===== src/rtl/lsu_stage.sv =====
// rtl/lsu_stage.sv - load/store stage: memory request/grant/response, lane alignment, load extension
module lsu_stage (
    input  logic        clk,
    input  logic        rst,
    input  logic        ex_valid,
    output logic        ex_ready,
    input  logic [31:0] alu_result,
    input  logic [31:0] store_data,
    input  logic        is_load,
    input  logic        is_store,
    input  logic [1:0]  mem_size,
    input  logic        mem_unsigned,
    input  logic [4:0]  rd,
    output logic        dmem_req,
    output logic        dmem_we,
    output logic [31:0] dmem_addr,
    output logic [3:0]  dmem_be,
    output logic [31:0] dmem_wdata,
    input  logic        dmem_gnt,
    input  logic        dmem_rvalid,
    input  logic [31:0] dmem_rdata,
    output logic        wb_valid,
    output logic        wb_we,
    output logic [4:0]  wb_rd,
    output logic [31:0] wb_data,
    output logic        misaligned
);
    typedef enum logic [1:0] {IDLE, REQ, WAIT} state_t;

    state_t      state_q, state_d;
    logic [31:0] addr_q, addr_d, sd_q, sd_d;
    logic [1:0]  size_q, size_d;
    logic        uns_q, uns_d, load_q, load_d;
    logic [4:0]  rd_q, rd_d;
    logic        wb_valid_q, wb_valid_d, wb_we_q, wb_we_d, mis_q, mis_d;
    logic [4:0]  wb_rd_q, wb_rd_d;
    logic [31:0] wb_data_q, wb_data_d;

    logic        mem_op, fault, in_req;
    logic [3:0]  lane_be;
    logic [31:0] lane_wdata, ld_ext;
    logic [7:0]  ld_byte;
    logic [15:0] ld_half;

    assign mem_op = is_load | is_store;

    always_comb begin
        fault = 1'b0;
        case (mem_size)
            2'b01:   fault = alu_result[0];
            2'b10:   fault = |alu_result[1:0];
            2'b11:   fault = 1'b1;
            default: fault = 1'b0;
        endcase
    end

    // Lane steering works from the latched request so it stays stable while REQ waits for grant
    always_comb begin
        lane_be    = 4'b1111;
        lane_wdata = sd_q;
        case (size_q)
            2'b00: begin
                lane_be    = 4'b0001 << addr_q[1:0];
                lane_wdata = {4{sd_q[7:0]}};
            end
            2'b01: begin
                lane_be    = addr_q[1] ? 4'b1100 : 4'b0011;
                lane_wdata = {2{sd_q[15:0]}};
            end
            default: begin
                lane_be    = 4'b1111;
                lane_wdata = sd_q;
            end
        endcase
    end

    always_comb begin
        ld_byte = dmem_rdata[{addr_q[1:0], 3'b000} +: 8];
        ld_half = addr_q[1] ? dmem_rdata[31:16] : dmem_rdata[15:0];
        case (size_q)
            2'b00:   ld_ext = {{24{~uns_q & ld_byte[7]}}, ld_byte};
            2'b01:   ld_ext = {{16{~uns_q & ld_half[15]}}, ld_half};
            default: ld_ext = dmem_rdata;
        endcase
    end

    assign in_req     = (state_q == REQ);
    assign ex_ready   = (state_q == IDLE);
    assign dmem_req   = in_req;
    assign dmem_we    = in_req & ~load_q;
    assign dmem_addr  = in_req ? {addr_q[31:2], 2'b00} : 32'd0;
    assign dmem_be    = in_req ? lane_be : 4'd0;
    assign dmem_wdata = in_req ? lane_wdata : 32'd0;

    always_comb begin
        state_d    = state_q;
        addr_d     = addr_q;
        sd_d       = sd_q;
        size_d     = size_q;
        uns_d      = uns_q;
        load_d     = load_q;
        rd_d       = rd_q;
        wb_valid_d = 1'b0;
        wb_we_d    = wb_we_q;
        wb_rd_d    = wb_rd_q;
        wb_data_d  = wb_data_q;
        mis_d      = mis_q;
        case (state_q)
            IDLE: begin
                if (ex_valid) begin
                    if (mem_op && !fault) begin
                        addr_d  = alu_result;
                        sd_d    = store_data;
                        size_d  = mem_size;
                        uns_d   = mem_unsigned;
                        load_d  = is_load;
                        rd_d    = rd;
                        state_d = REQ;
                    end else begin
                        wb_valid_d = 1'b1;
                        wb_we_d    = ~mem_op;
                        mis_d      = mem_op;
                        wb_data_d  = alu_result;
                        wb_rd_d    = rd;
                    end
                end
            end
            REQ: begin
                if (dmem_gnt) begin
                    if (load_q) begin
                        state_d = WAIT;
                    end else begin
                        wb_valid_d = 1'b1;
                        wb_we_d    = 1'b0;
                        mis_d      = 1'b0;
                        wb_data_d  = addr_q;
                        wb_rd_d    = rd_q;
                        state_d    = IDLE;
                    end
                end
            end
            WAIT: begin
                if (dmem_rvalid) begin
                    wb_valid_d = 1'b1;
                    wb_we_d    = 1'b1;
                    mis_d      = 1'b0;
                    wb_data_d  = ld_ext;
                    wb_rd_d    = rd_q;
                    state_d    = IDLE;
                end
            end
            default: state_d = IDLE;
        endcase
    end

    always_ff @(posedge clk or posedge rst) begin
        if (rst) begin
            state_q    <= IDLE;
            addr_q     <= 32'd0;
            sd_q       <= 32'd0;
            size_q     <= 2'd0;
            uns_q      <= 1'b0;
            load_q     <= 1'b0;
            rd_q       <= 5'd0;
            wb_valid_q <= 1'b0;
            wb_we_q    <= 1'b0;
            wb_rd_q    <= 5'd0;
            wb_data_q  <= 32'd0;
            mis_q      <= 1'b0;
        end else begin
            state_q    <= state_d;
            addr_q     <= addr_d;
            sd_q       <= sd_d;
            size_q     <= size_d;
            uns_q      <= uns_d;
            load_q     <= load_d;
            rd_q       <= rd_d;
            wb_valid_q <= wb_valid_d;
            wb_we_q    <= wb_we_d;
            wb_rd_q    <= wb_rd_d;
            wb_data_q  <= wb_data_d;
            mis_q      <= mis_d;
        end
    end

    assign wb_valid   = wb_valid_q;
    assign wb_we      = wb_we_q;
    assign wb_rd      = wb_rd_q;
    assign wb_data    = wb_data_q;
    assign misaligned = mis_q;
endmodule


===== config.mk =====
export PLATFORM = asap7
export DESIGN_NAME = lsu_stage
export DESIGN_NICKNAME = d
export VERILOG_FILES = /design/src/rtl/lsu_stage.sv
export SDC_FILE = /design/constraint.sdc
export NUM_CORES = 1
export LEC_CHECK = 0
export ABC_CLOCK_PERIOD_IN_PS = 420
export BUFFER_PORTS_ARGS = -buffer_cell BUFx3_ASAP7_75t_R
export CAP_MARGIN = 20
export CORE_MARGIN = 1.2
export CORE_UTILIZATION = 55
export CORNER = TC
export DETAILED_ROUTE_END_ITERATION = 10
export GPL_TIMING_DRIVEN = 0
export PLACE_DENSITY = 0.9
export SYNTH_ARGS = -nofsm -noshare
export SYNTH_HDL_FRONTEND = slang
export SYNTH_SLANG_ARGS = --single-unit
export TNS_END_PERCENT = 50

===== constraint.sdc =====
# times in ps, capacitances in fF
create_clock -name clk -period 420 [get_ports clk]
set_input_delay 42 -clock clk [delete_from_list [all_inputs] [get_ports clk]]
set_output_delay 42 -clock clk [all_outputs]
set_load 5 [all_outputs]

== Yosys cells after proc, flatten, opt, wreduce, memory -nomap -nowiden ==
Cells that the tools add are included.

* Equal/unequal tests: 12
* Shift operators: 2
* Multiplexer cells: 43
* Bitwise logic cells: 7
* Reductions and logical operators: 9

{| class="wikitable"
|+ Operators by type and width
! cell !! count
|-
| two-way mux 32 bit || 7
|-
| case mux 32 bit (2 select lines) || 2
|-
| case mux 32 bit (3 select lines) || 1
|-
| indexed part select 32 x 6 -> 8 bit || 1
|-
| two-way mux 5 bit || 5
|-
| two-way mux 16 bit || 1
|-
| case mux 5 bit (3 select lines) || 1
|-
| two-way mux 1 bit || 13
|-
| case mux 1 bit (3 select lines) || 4
|-
| two-way mux 2 bit || 5
|-
| inequality test 2 bit (second input constant) || 5
|-
| two-way mux 4 bit || 2
|-
| case mux 4 bit (2 select lines) || 1
|-
| == test 2 x 1 -> 1 bit (second input constant) || 3
|-
| == test 2 bit (second input constant) || 3
|-
| case mux 2 bit (3 select lines) || 1
|-
| AND reduction 6 bit || 1
|-
| logical NOT 2 bit || 2
|-
| AND reduction 4 bit || 1
|-
| left shift 1 x 2 -> 4 bit (first input constant) || 1
|-
| bitwise AND 1 bit || 3
|-
| inverter 1 bit || 3
|-
| AND reduction 3 bit || 1
|-
| nonzero test 3 bit || 1
|-
| other kinds (5) || 5
|}

* Bits in registers: 115
* Output and inout bits: 111

== Logic depth before layout (Yosys ltp) ==
Gate-level depths: netlist (run 1).

* Depth after elaboration: 7
* Depth in mapped cells: 8
* Mapped depth without buffers: 6

== Least setup slack after synthesis (run 1) ==
OpenSTA, ideal clock, no wires.

* Kind: reg-to-output
* Start point: reg state_q[0]
* End point: out dmem_wdata[29]
* Arrival time: 264.3 ps
* Required time: 378.0 ps
* Setup slack: 113.7 ps
* Stages on the path, launching flop included: 7
* Cells stage by stage: DFFASRHQNx1 > BUFx3 > INVx1 > NAND2x1 > BUFx3 > BUFx2 > AOI211x1

* Cells in the longest elaborated chain, start to end: 2

{| class="wikitable"
|+ RTL lines
! item !! line !! RTL
|-
| from (decl) || 30 || <nowiki>state_t state_q, state_d;</nowiki>
|-
| from (signal assigned) || 171 || <nowiki>state_q <= state_d;</nowiki>
|-
| == test 2 x 1 -> 1 bit || 87 || <nowiki>assign in_req = (state_q == REQ);</nowiki>
|-
| two-way mux 32 bit || 93 || <nowiki>assign dmem_wdata = in_req ? lane_wdata : 32'd0;</nowiki>
|-
| to (decl) || 18 || <nowiki>output logic [31:0] dmem_wdata,</nowiki>
|}

Every way passes these cells.

== Final worst setup path (run 1) ==
* Start point: reg state_q[0]
* End point: out dmem_wdata[19]

Same word-level chain as after synthesis.

==> impl_metrics.tcl, run 1 <==
set metrics [dict create \
    p_per_area_nw_per_um2 19840 \
    hold_viol_final 0 \
    cp.arrival_ps 357 \
    tightest_slew_ps 117.3 \
    required_ps 378 \
    die-height_um 16.29 \
    cts_max_level 4 \
    cts_root_buffer "BUFx4" \
    clock-sinks 115 \
    drv_cap 0 \
    clock_skew_ps 5.197 \
    wl_per_cell_um 2.354 \
    grt_setup_unrepaired "false" \
    tritoncts "done" \
    ys_types 32 \
    instances_no_fill 1351 \
    area_growth_pct 42.17 \
    seq_area_frac_synth 0.4105 \
    layout_common_cells "BUFx3 (229), BUFx2 (211), DFFASRHQNx1 (115), TIEHIx1 (115), NAND2x1 (109)" \
    synth_flop_cell "DFFASRHQNx1" \
    period_share 0.9498 \
    nets 1349 \
    internal-power_uw 1638 \
    clkPwrFrac 0.128 \
    fmax_mhz 2507 \
    crit_fanout 10 \
    cts_buffer_depth 2 \
    clkLatencyLatePin_ps 85 \
    layout-drive-gt1-share 0.5156 \
    final_util 0.8089 \
    io_pins 222 \
    fillers 740 \
    relSlewSlack 0.6335 \
    track_usage 0.1433 \
    ant_nets 0 \
    portBuffers 218 \
    dpl.hpwl_um 2266 \
    dp_slack_ps 61.42 \
    min-delay-path-class "in2reg" \
    async_flop_share 1.000 \
    core_area_um2 186.6 \
    final.setup.worst_slack_ps 21.09 \
    grt_pass1_wl_um 4759 \
    fin_crit_ps 398.9 \
    grt_max_degree 46 \
    combPwrFrac 0.626 \
    grt_overflow 0 \
    multi_input_area_um2 54.12 \
    synth.cell_area_um2 106.2 \
    switchingPower_uw 1357 \
    synthCells 726 \
    chipWidth_um 16.29 \
    ff_latch_area_um2 43.59 \
    firstDrtPassIters 4 \
    dieArea_um2 265.5 \
    grt_pass1_vias 8922 \
    end_kind "primary output" \
    dp_cells 1161 \
    status "finished clean" \
    finalPower_uw 2996 \
    cts_buffers 17 \
    startpoint_type "register" \
    via_per_inst 7.194 \
    critPathKind "reg2out" \
    first_iter_violations 208 \
    layout_commonest_cell "BUFx3" \
    clk_transition_reported_paths_ps 14 \
    pwr-share-seq 0.246 \
    drv_slew 0 \
    via_count 9719 \
    drcViolationCount 0 \
    ir_worst_vdd_v 0.007551 \
    setup_viol_count_final 0 \
    ys_warn_count 1 \
    diodes 0 \
    ys_ff_latch 115 \
    leakage_uw 0.1146 \
    p_sw_frac 0.4531 \
    row_count 50 \
    avgSynthCellArea_um2 0.1463 \
    initial_core_util 0.5690 \
    drt_wl_total_um 3180 \
    gp_congestion 0.5818 \
]
[synthesized netlist by cell type, types with 2 or more instances]
| cell | n | share of area |
|---|---|---|
| DFFASRHQNx1 | 115 | 0.41 |
| NAND2x1 | 110 | 0.091 |
| OA21x2 | 79 | 0.076 |
| INVx1 | 62 | 0.026 |
| BUFx2 | 50 | 0.034 |
| AO21x1 | 48 | 0.040 |
| OA211x2 | 43 | 0.047 |
| AOI211x1 | 40 | 0.066 |
| AOI22x1 | 39 | 0.054 |
| NOR2x1 | 34 | 0.028 |
| AO31x2 | 16 | 0.035 |
| AND3x1 | 12 | 0.0099 |
| AND2x2 | 11 | 0.0091 |
| BUFx3 | 11 | 0.0091 |
| OR2x2 | 10 | 0.0082 |
| AND4x1 | 8 | 0.0077 |
| OAI21x1 | 8 | 0.0088 |
| AOI221x1 | 7 | 0.013 |
| OA22x2 | 3 | 0.0041 |
| OR3x1 | 3 | 0.0025 |
| AOI21x1 | 2 | 0.0022 |
| BUFx12f | 2 | 0.0049 |
| BUFx4f | 2 | 0.0022 |
| BUFx6f | 2 | 0.0027 |
| OR4x1 | 2 | 0.0019 |
[critical path, stage by stage (launching register included)]
cell	delay (ps)
DFFASRHQNx1	61
BUFx3	33
INVx2	24
NAND2x2	26
INVx1	18
BUFx2	37
OA211x2	45
BUFx3	25
[power groups by stage]
stage	registers (µW)	clock network [µW]	logic (µW)
6_report	737	383	1880
5_1_grt	746	393	1940
4_1_cts	733	383	1860
3_5_place_dp	740	0	1820
3_3_place_gp	740	0	1810
2_1_floorplan	724	0	1380
[flip-flops by register name (all words and copies together) (netlist names)]
register / flops
addr_q: 32
sd_q: 32
wb_data: 32
rd_q: 5
wb_rd: 5
size_q: 2
state_q: 2
load_q: 1
misaligned: 1
uns_q: 1
wb_valid: 1
wb_we: 1
[per-stage QoR]
stage          hold slack, ps  cell area, µm²  TNS, ps
5_1_grt               0.04464           151.0        0
2_1_floorplan           52.67           111.2        0
6_report                2.512           151.0        0
3_5_place_dp            57.11           134.0        0
3_3_place_gp            56.66           133.2    -2226
4_1_cts               0.08276           150.4        0
[cells by family after synthesis]
kind of cell	synth area share
DFF	0.4105
xor gates and xnor gates	0.003021
other	0.0008238
AOI/OAI and AO/OA	0.3482
and+or+nand+nor	0.1579
buffers and inverters	0.07950
[final timing paths]
| check | from | to | slack (ps) | cells past startpoint |
|---|---|---|---|---|
| worst max-delay path | state_q[0] | dmem_wdata[19] | 21 | 7 |
| worst min-delay path | dmem_rdata[20] | wb_data[20] | 3 | 4 |
| worst max register to register | state_q[1] | addr_q[26] | 85 | 8 |
| worst min register to register | wb_data[0] | wb_data[0] | 57 | 1 |
| max in group asynchronous | rst | wb_data[24] | 289 | 5 |
| min in group asynchronous | rst | sd_q[19] | 11 | 4 |
[final cells by class]
class                           instances  area share
Tie cell                              117     0.03390
Clock inverter                          5    0.002608
Inverter                               63     0.01874
Sequential cell                       115      0.2888
Timing Repair Buffer                  379      0.2081
Clock buffer                           27     0.03303
Multi-Input combinational cell        479      0.3585
Buffer                                 66     0.03699
Tap cell                              100     0.01932
[timing repair]
action	in CTS	in global routing
endpoints found under the hold margin	135	8
setup buffers	0	0
endpoints found under the setup margin	24	27
cloned	0	0
hold buffers	151	8
gates resized for setup	1	1
[per-layer routing]
metal  routed length [µm]  global-route usage
M5                    113             0.03700
M2                    939              0.2956
M7                      0                   0
M3                   1598              0.3020
M6                      0                   0
M4                    530             0.06421
(Power assumes the default switching activity.)
==> inputs of run 2 (changes only) <==
--- a/config.mk
+++ b/config.mk
@@ -8,8 +8,10 @@
 export ABC_CLOCK_PERIOD_IN_PS = 420
 export BUFFER_PORTS_ARGS = -buffer_cell BUFx3_ASAP7_75t_R
 export CAP_MARGIN = 20
+export CELL_PAD_IN_SITES_DETAIL_PLACEMENT = 1
+export CELL_PAD_IN_SITES_GLOBAL_PLACEMENT = 1
 export CORE_MARGIN = 1.2
-export CORE_UTILIZATION = 55
+export CORE_UTILIZATION = 43
 export CORNER = TC
 export DETAILED_ROUTE_END_ITERATION = 10
 export GPL_TIMING_DRIVEN = 0
==> run 2 against run 1 <==
  * Clock power decreased by 6.0%
  * First-iteration DRC count increased by 0.96%
  * Via count decreased by 0.59%
  * Routed wire length increased by 11%
  * Die area increased by 24%
  * Count of clock-buffer cells in the layout decreased by 5
  * Combinational power about the same
  * Core utilization decreased by 18 points
  * Clock skew decreased by 0.44 ps
  * Global-route usage decreased by 1.3 points
  * Total power decreased by 0.29%
  * Register-to-register slack got worse by 6 ps
  * Largest cell class unchanged
==> impl_metrics.tcl, run 2 (synthesized netlist as in run 1, its figures left out) <==
set metrics [dict create \
    path_cells "BUFx3 > INVx2 > NAND2x2 > BUFx3 > NOR2x1 > BUFx3" \
    dieArea_um2 328.1 \
    tightest_slew_ps 126.2 \
    tritoncts "done" \
    chipWidth_um 18.11 \
    hold_start "dmem_rdata[8]" \
    instances_no_fill 1370 \
    die-height_um 18.11 \
    rrSetupSlack_ps 79 \
    layout-drive-gt1-share 0.5175 \
    dp_cells 1175 \
    grt_overflow 0 \
    clock_skew_ps 4.756 \
    final.setup.worst_slack_ps 18.94 \
    row_count 57 \
    leakage_uw 0.1144 \
    gp_congestion 0.5815 \
    setup_viol_count_final 0 \
    period_share 0.9549 \
    drt_wl_total_um 3543 \
    cp.arrival_ps 359 \
    fillers 1827 \
    grt_pass1_wl_um 5306 \
    end_kind "primary output" \
    fmax_mhz 2493 \
    whs_ps 3.441 \
    drv_slew 0 \
    relSlewSlack 0.6058 \
    wl_per_cell_um 2.586 \
    initial_core_util 0.4406 \
    crit_start "state_q[0]" \
    first_iter_violations 210 \
    grt_setup_unrepaired "false" \
    drcViolationCount 0 \
    io_pins 222 \
    portBuffers 218 \
    regToRegStartpoint "state_q[1]" \
    layout_commonest_cell "BUFx3" \
    nets 1354 \
    via_count 9662 \
    status "finished clean" \
    final_util 0.6284 \
    cts_max_level 4 \
    track_usage 0.1299 \
    diodes 0 \
    max_stage_delay_ps 61 \
    grt_pass1_vias 9352 \
    via_per_inst 7.053 \
    clock-sinks 115 \
    layout_common_cells "BUFx3 (229), BUFx2 (215), DFFASRHQNx1 (115), TIEHIx1 (115), NAND2x1 (109)" \
    required_ps 378 \
    crit_fanout 19 \
    drv_cap 0 \
    area_growth_pct 42.63 \
    clk_transition_reported_paths_ps 14 \
    dpl.hpwl_um 2550 \
    fin_crit_ps 401.1 \
    ir_worst_vdd_v 0.006840 \
    path_common_cell "BUFx3" \
    cp_slowest_cell "DFFASRHQNx1" \
    ant_nets 0 \
    min-delay-path-class "in2reg" \
    core_area_um2 241.0 \
    p_per_area_nw_per_um2 19720 \
    critPathKind "reg2out" \
    dp_slack_ps 52.98 \
    cts_root_buffer "BUFx4" \
    clkLatencyLatePin_ps 84 \
    startpoint_type "register" \
    cts_buffers 17 \
    hold_viol_final 0 \
    firstDrtPassIters 4 \
    cts_buffer_depth 2 \
    grt_max_degree 43 \
]
[run 2: repair_timing]
item                                    CTS  global route
hold endpoints to repair                137             9
setup buffers                             0             0
gates resized for setup                   3             0
hold buffers                            156             8
endpoints found under the setup margin   26             2
pin swaps                                 0             0
[run 2: cell type report]
class | count | area (µm²) | share of cell area
buffer | 66 | 5.584 | 0.03687
tap | 114 | 3.324 | 0.02195
timing repair buffer | 384 | 31.90 | 0.2106
clock buffer | 22 | 4.097 | 0.02705
clock inverter | 10 | 0.8894 | 0.005872
inverter | 63 | 2.829 | 0.01868
sequential | 115 | 43.59 | 0.2878
tie | 117 | 5.118 | 0.03379
multi-input combinational | 479 | 54.12 | 0.3573
[run 2: layer usage]
metal  global-route usage  wire length, µm
M4                0.04887              433
M3                 0.2821             1811
M6                      0                0
M7                      0                0
M5                0.03370              130
M2                 0.2666             1168
[run 2: worst paths after layout]
path | end | cells after the start
worst max-delay path | dmem_addr[9] | 6
worst min-delay path | wb_data[8] | 4
worst max register to register | addr_q[29] | 8
worst min register to register | wb_data[0] | 1
max in group asynchronous | addr_q[21] | 5
min in group asynchronous | sd_q[21] | 4
[run 2: worst max-delay path: cells and delay by family (launching register included)]
| family | cells | cell delay [ps] |
|---|---|---|
| buffers and inverters | 4 | 138 |
| flip-flops | 1 | 61 |
| AND/OR/NAND/NOR | 2 | 59 |
[run 2: report_power, final]
group          internal (µW)  switching, µW  total (µW)
logic                    801           1090        1890
clock network            210            150         360
registers                593            147         740
total                   1600           1380        2990
[run 2: per-stage QoR]
step                TNS, ps  area (µm²)  total power (µW)
floorplan                 0       111.2              2102
global placement      -3977       133.6              2565
detailed placement        0       134.5              2587
CTS                       0       151.0              2976
global route              0       151.5              3081
finish                    0       151.5              2987
==> inputs of run 3 (changes only) <==
--- a/config.mk
+++ b/config.mk
@@ -16,6 +16,7 @@
 export DETAILED_ROUTE_END_ITERATION = 10
 export GPL_TIMING_DRIVEN = 0
 export PLACE_DENSITY = 0.9
+export RECOVER_POWER = 25
 export SYNTH_ARGS = -nofsm -noshare
 export SYNTH_HDL_FRONTEND = slang
 export SYNTH_SLANG_ARGS = --single-unit
==> run 3 against run 2 <==
  * Count of clock-buffer cells in the layout stayed put
  * Worst setup slack worse by 1.0 ps
  * Non-clock buffer count stayed put
  * Highest routed layer unchanged
  * Routed wire length is 0.17% higher
  * Fmax is 0.26% lower
  * Largest power group unchanged
  * Sequential share of layout area is 0.15 points higher
  * Clock power hardly changed
  * First-iteration DRC count is 15% lower
  * Die area stayed put
  * Global-route usage stayed put
==> impl_metrics.tcl, run 3 (synthesized netlist as in run 1, its figures left out) <==
set metrics [dict create \
    nets 1354 \
    area_growth_pct 41.91 \
    wl_m2_um 1168 \
    min-delay-path-class "in2reg" \
    cp_top_family "buffers and inverters" \
    drcViolationCount 0 \
    fin_tns_setup_ps 0 \
    fillers 1832 \
    via_per_inst 7.066 \
    core_area_um2 241.0 \
    gp_congestion 0.5815 \
    tightest_slew_ps 297.7 \
    multi_input_area_um2 54.12 \
    cp.arrival_ps 360 \
    hold_path_end "wb_data[8]" \
    cts_max_level 4 \
    hold_start "dmem_rdata[8]" \
    io_pins 222 \
    ant_nets 0 \
    ff_latch_area_um2 43.59 \
    grt_max_degree 43 \
    relSlewSlack 0.06970 \
    hold_viol_final 0 \
    cts_buffers 17 \
    required_ps 378 \
    dp_slack_ps 52.98 \
    r2r-end "addr_q[29]" \
    drv_slew 0 \
    dieArea_um2 328.1 \
    end_kind "primary output" \
    clock-sinks 115 \
    layout-drive-gt1-share 0.5167 \
    wl_per_cell_um 2.591 \
    period_share 0.9574 \
    first_iter_violations 178 \
    fin_crit_ps 402.1 \
    max_stage_delay_ps 61 \
    wl_m4_um 438 \
    ir_worst_vdd_v 0.006836 \
    p_per_area_nw_per_um2 19800 \
    status "finished clean" \
    leakage_uw 0.1130 \
    critPathKind "reg2out" \
    firstDrtPassIters 4 \
    tritoncts "done" \
    cts_root_buffer "BUFx4" \
    initial_core_util 0.4406 \
    rr_worst_depth 8 \
    highest_layer "M5" \
    regToRegStartpoint "state_q[1]" \
    clock_skew_ps 4.924 \
    hold_path_depth 4 \
    cp_slowest_cell "DFFASRHQNx1" \
    track_usage 0.1299 \
    final.setup.worst_slack_ps 17.90 \
    path_cells "BUFx3 > INVx2 > NAND2x2 > BUFx3 > NOR2x1 > BUFx3" \
    chipWidth_um 18.11 \
    die-height_um 18.11 \
    path_buf_inv 4 \
    layout_commonest_cell "BUFx3" \
    crit_fanout 19 \
    grt_overflow 0 \
    row_count 57 \
    fmax_mhz 2487 \
    grt_pass1_vias 9352 \
    wl_m3_um 1812 \
    rrSetupSlack_ps 81 \
    drt_wl_total_um 3549 \
    via_count 9680 \
    clk_transition_reported_paths_ps 15 \
    dpl.hpwl_um 2550 \
    setup_viol_count_final 0 \
    diodes 0 \
    startpoint_type "register" \
    path_common_cell "BUFx3" \
    cts_buffer_depth 2 \
    portBuffers 218 \
    layout_common_cells "BUFx3 (228), BUFx2 (218), DFFASRHQNx1 (115), TIEHIx1 (115), NAND2x1 (109)" \
    grt_pass1_wl_um 5306 \
    clkLatencyLatePin_ps 84 \
    drv_cap 0 \
    grt_setup_unrepaired "false" \
]
run 3: final cells by class:
type | instances | share of cell area
plain buffers | 66 | 0.03706
clock buffers | 22 | 0.02719
repair buffers | 384 | 0.2068
multi-input cells | 479 | 0.3592
clock inverters | 10 | 0.005902
tie cells | 117 | 0.03396
well taps | 114 | 0.02206
flip-flops and latches | 115 | 0.2893
inverters | 63 | 0.01858
run 3: report_power, final:
part	leakage [µW]	internal, µW	switching (µW)	total [µW]
Clock	0.00707	210	150	360
Combinational	0.0844	798	1080	1880
Sequential	0.0216	594	146	740
run 3: how the worst max path moves through the flow:
| stage | end | startpoint | cells after the start |
|---|---|---|---|
| after global routing | dmem_addr[9] | state_q[0] | 6 |
| final | dmem_addr[9] | state_q[0] | 6 |
| after floorplan | addr_q[0] | rst | 1 |
| after global placement | addr_q[23] | rst | 2 |
| after CTS | dmem_wdata[29] | state_q[0] | 7 |
| after detailed placement | dmem_wdata[29] | state_q[0] | 7 |
run 3: what timing repair did:
action                     in CTS  in global routing
setup buffers                   0                  0
cloned                          0                  0
hold buffers                  156                  8
setup endpoints to repair      26                  2
resized for setup               3                  0
hold endpoints to repair      137                  9
run 3: tightest hold or removal path, cell delays in order:
cell and delay, ps:
BUFx3 15, AOI221x1 12, AO21x1 20, AOI22x1 11
run 3: per-stage QoR:
step                      total power [µW]  instances  hold slack, ps  area (µm²)  utilization
final                                 2983       1370           3.728       150.7       0.6252
after floorplan                       2102        841           52.67       111.2            -
after detailed placement              2587       1175           57.06       134.5       0.5581
after CTS                             2976       1363        0.007806       151.0       0.6264
after global routing                  3079       1370          0.6394       150.7       0.6252
after global placement                2565       1173           56.68       133.6       0.5544
run 3: metal layers:
metal  track usage  vias up
M1               -     3454
M2          0.2666     5372
M3          0.2821      721
M4         0.04887      133
M5         0.03370        0
M6               0        0
M7               0        -
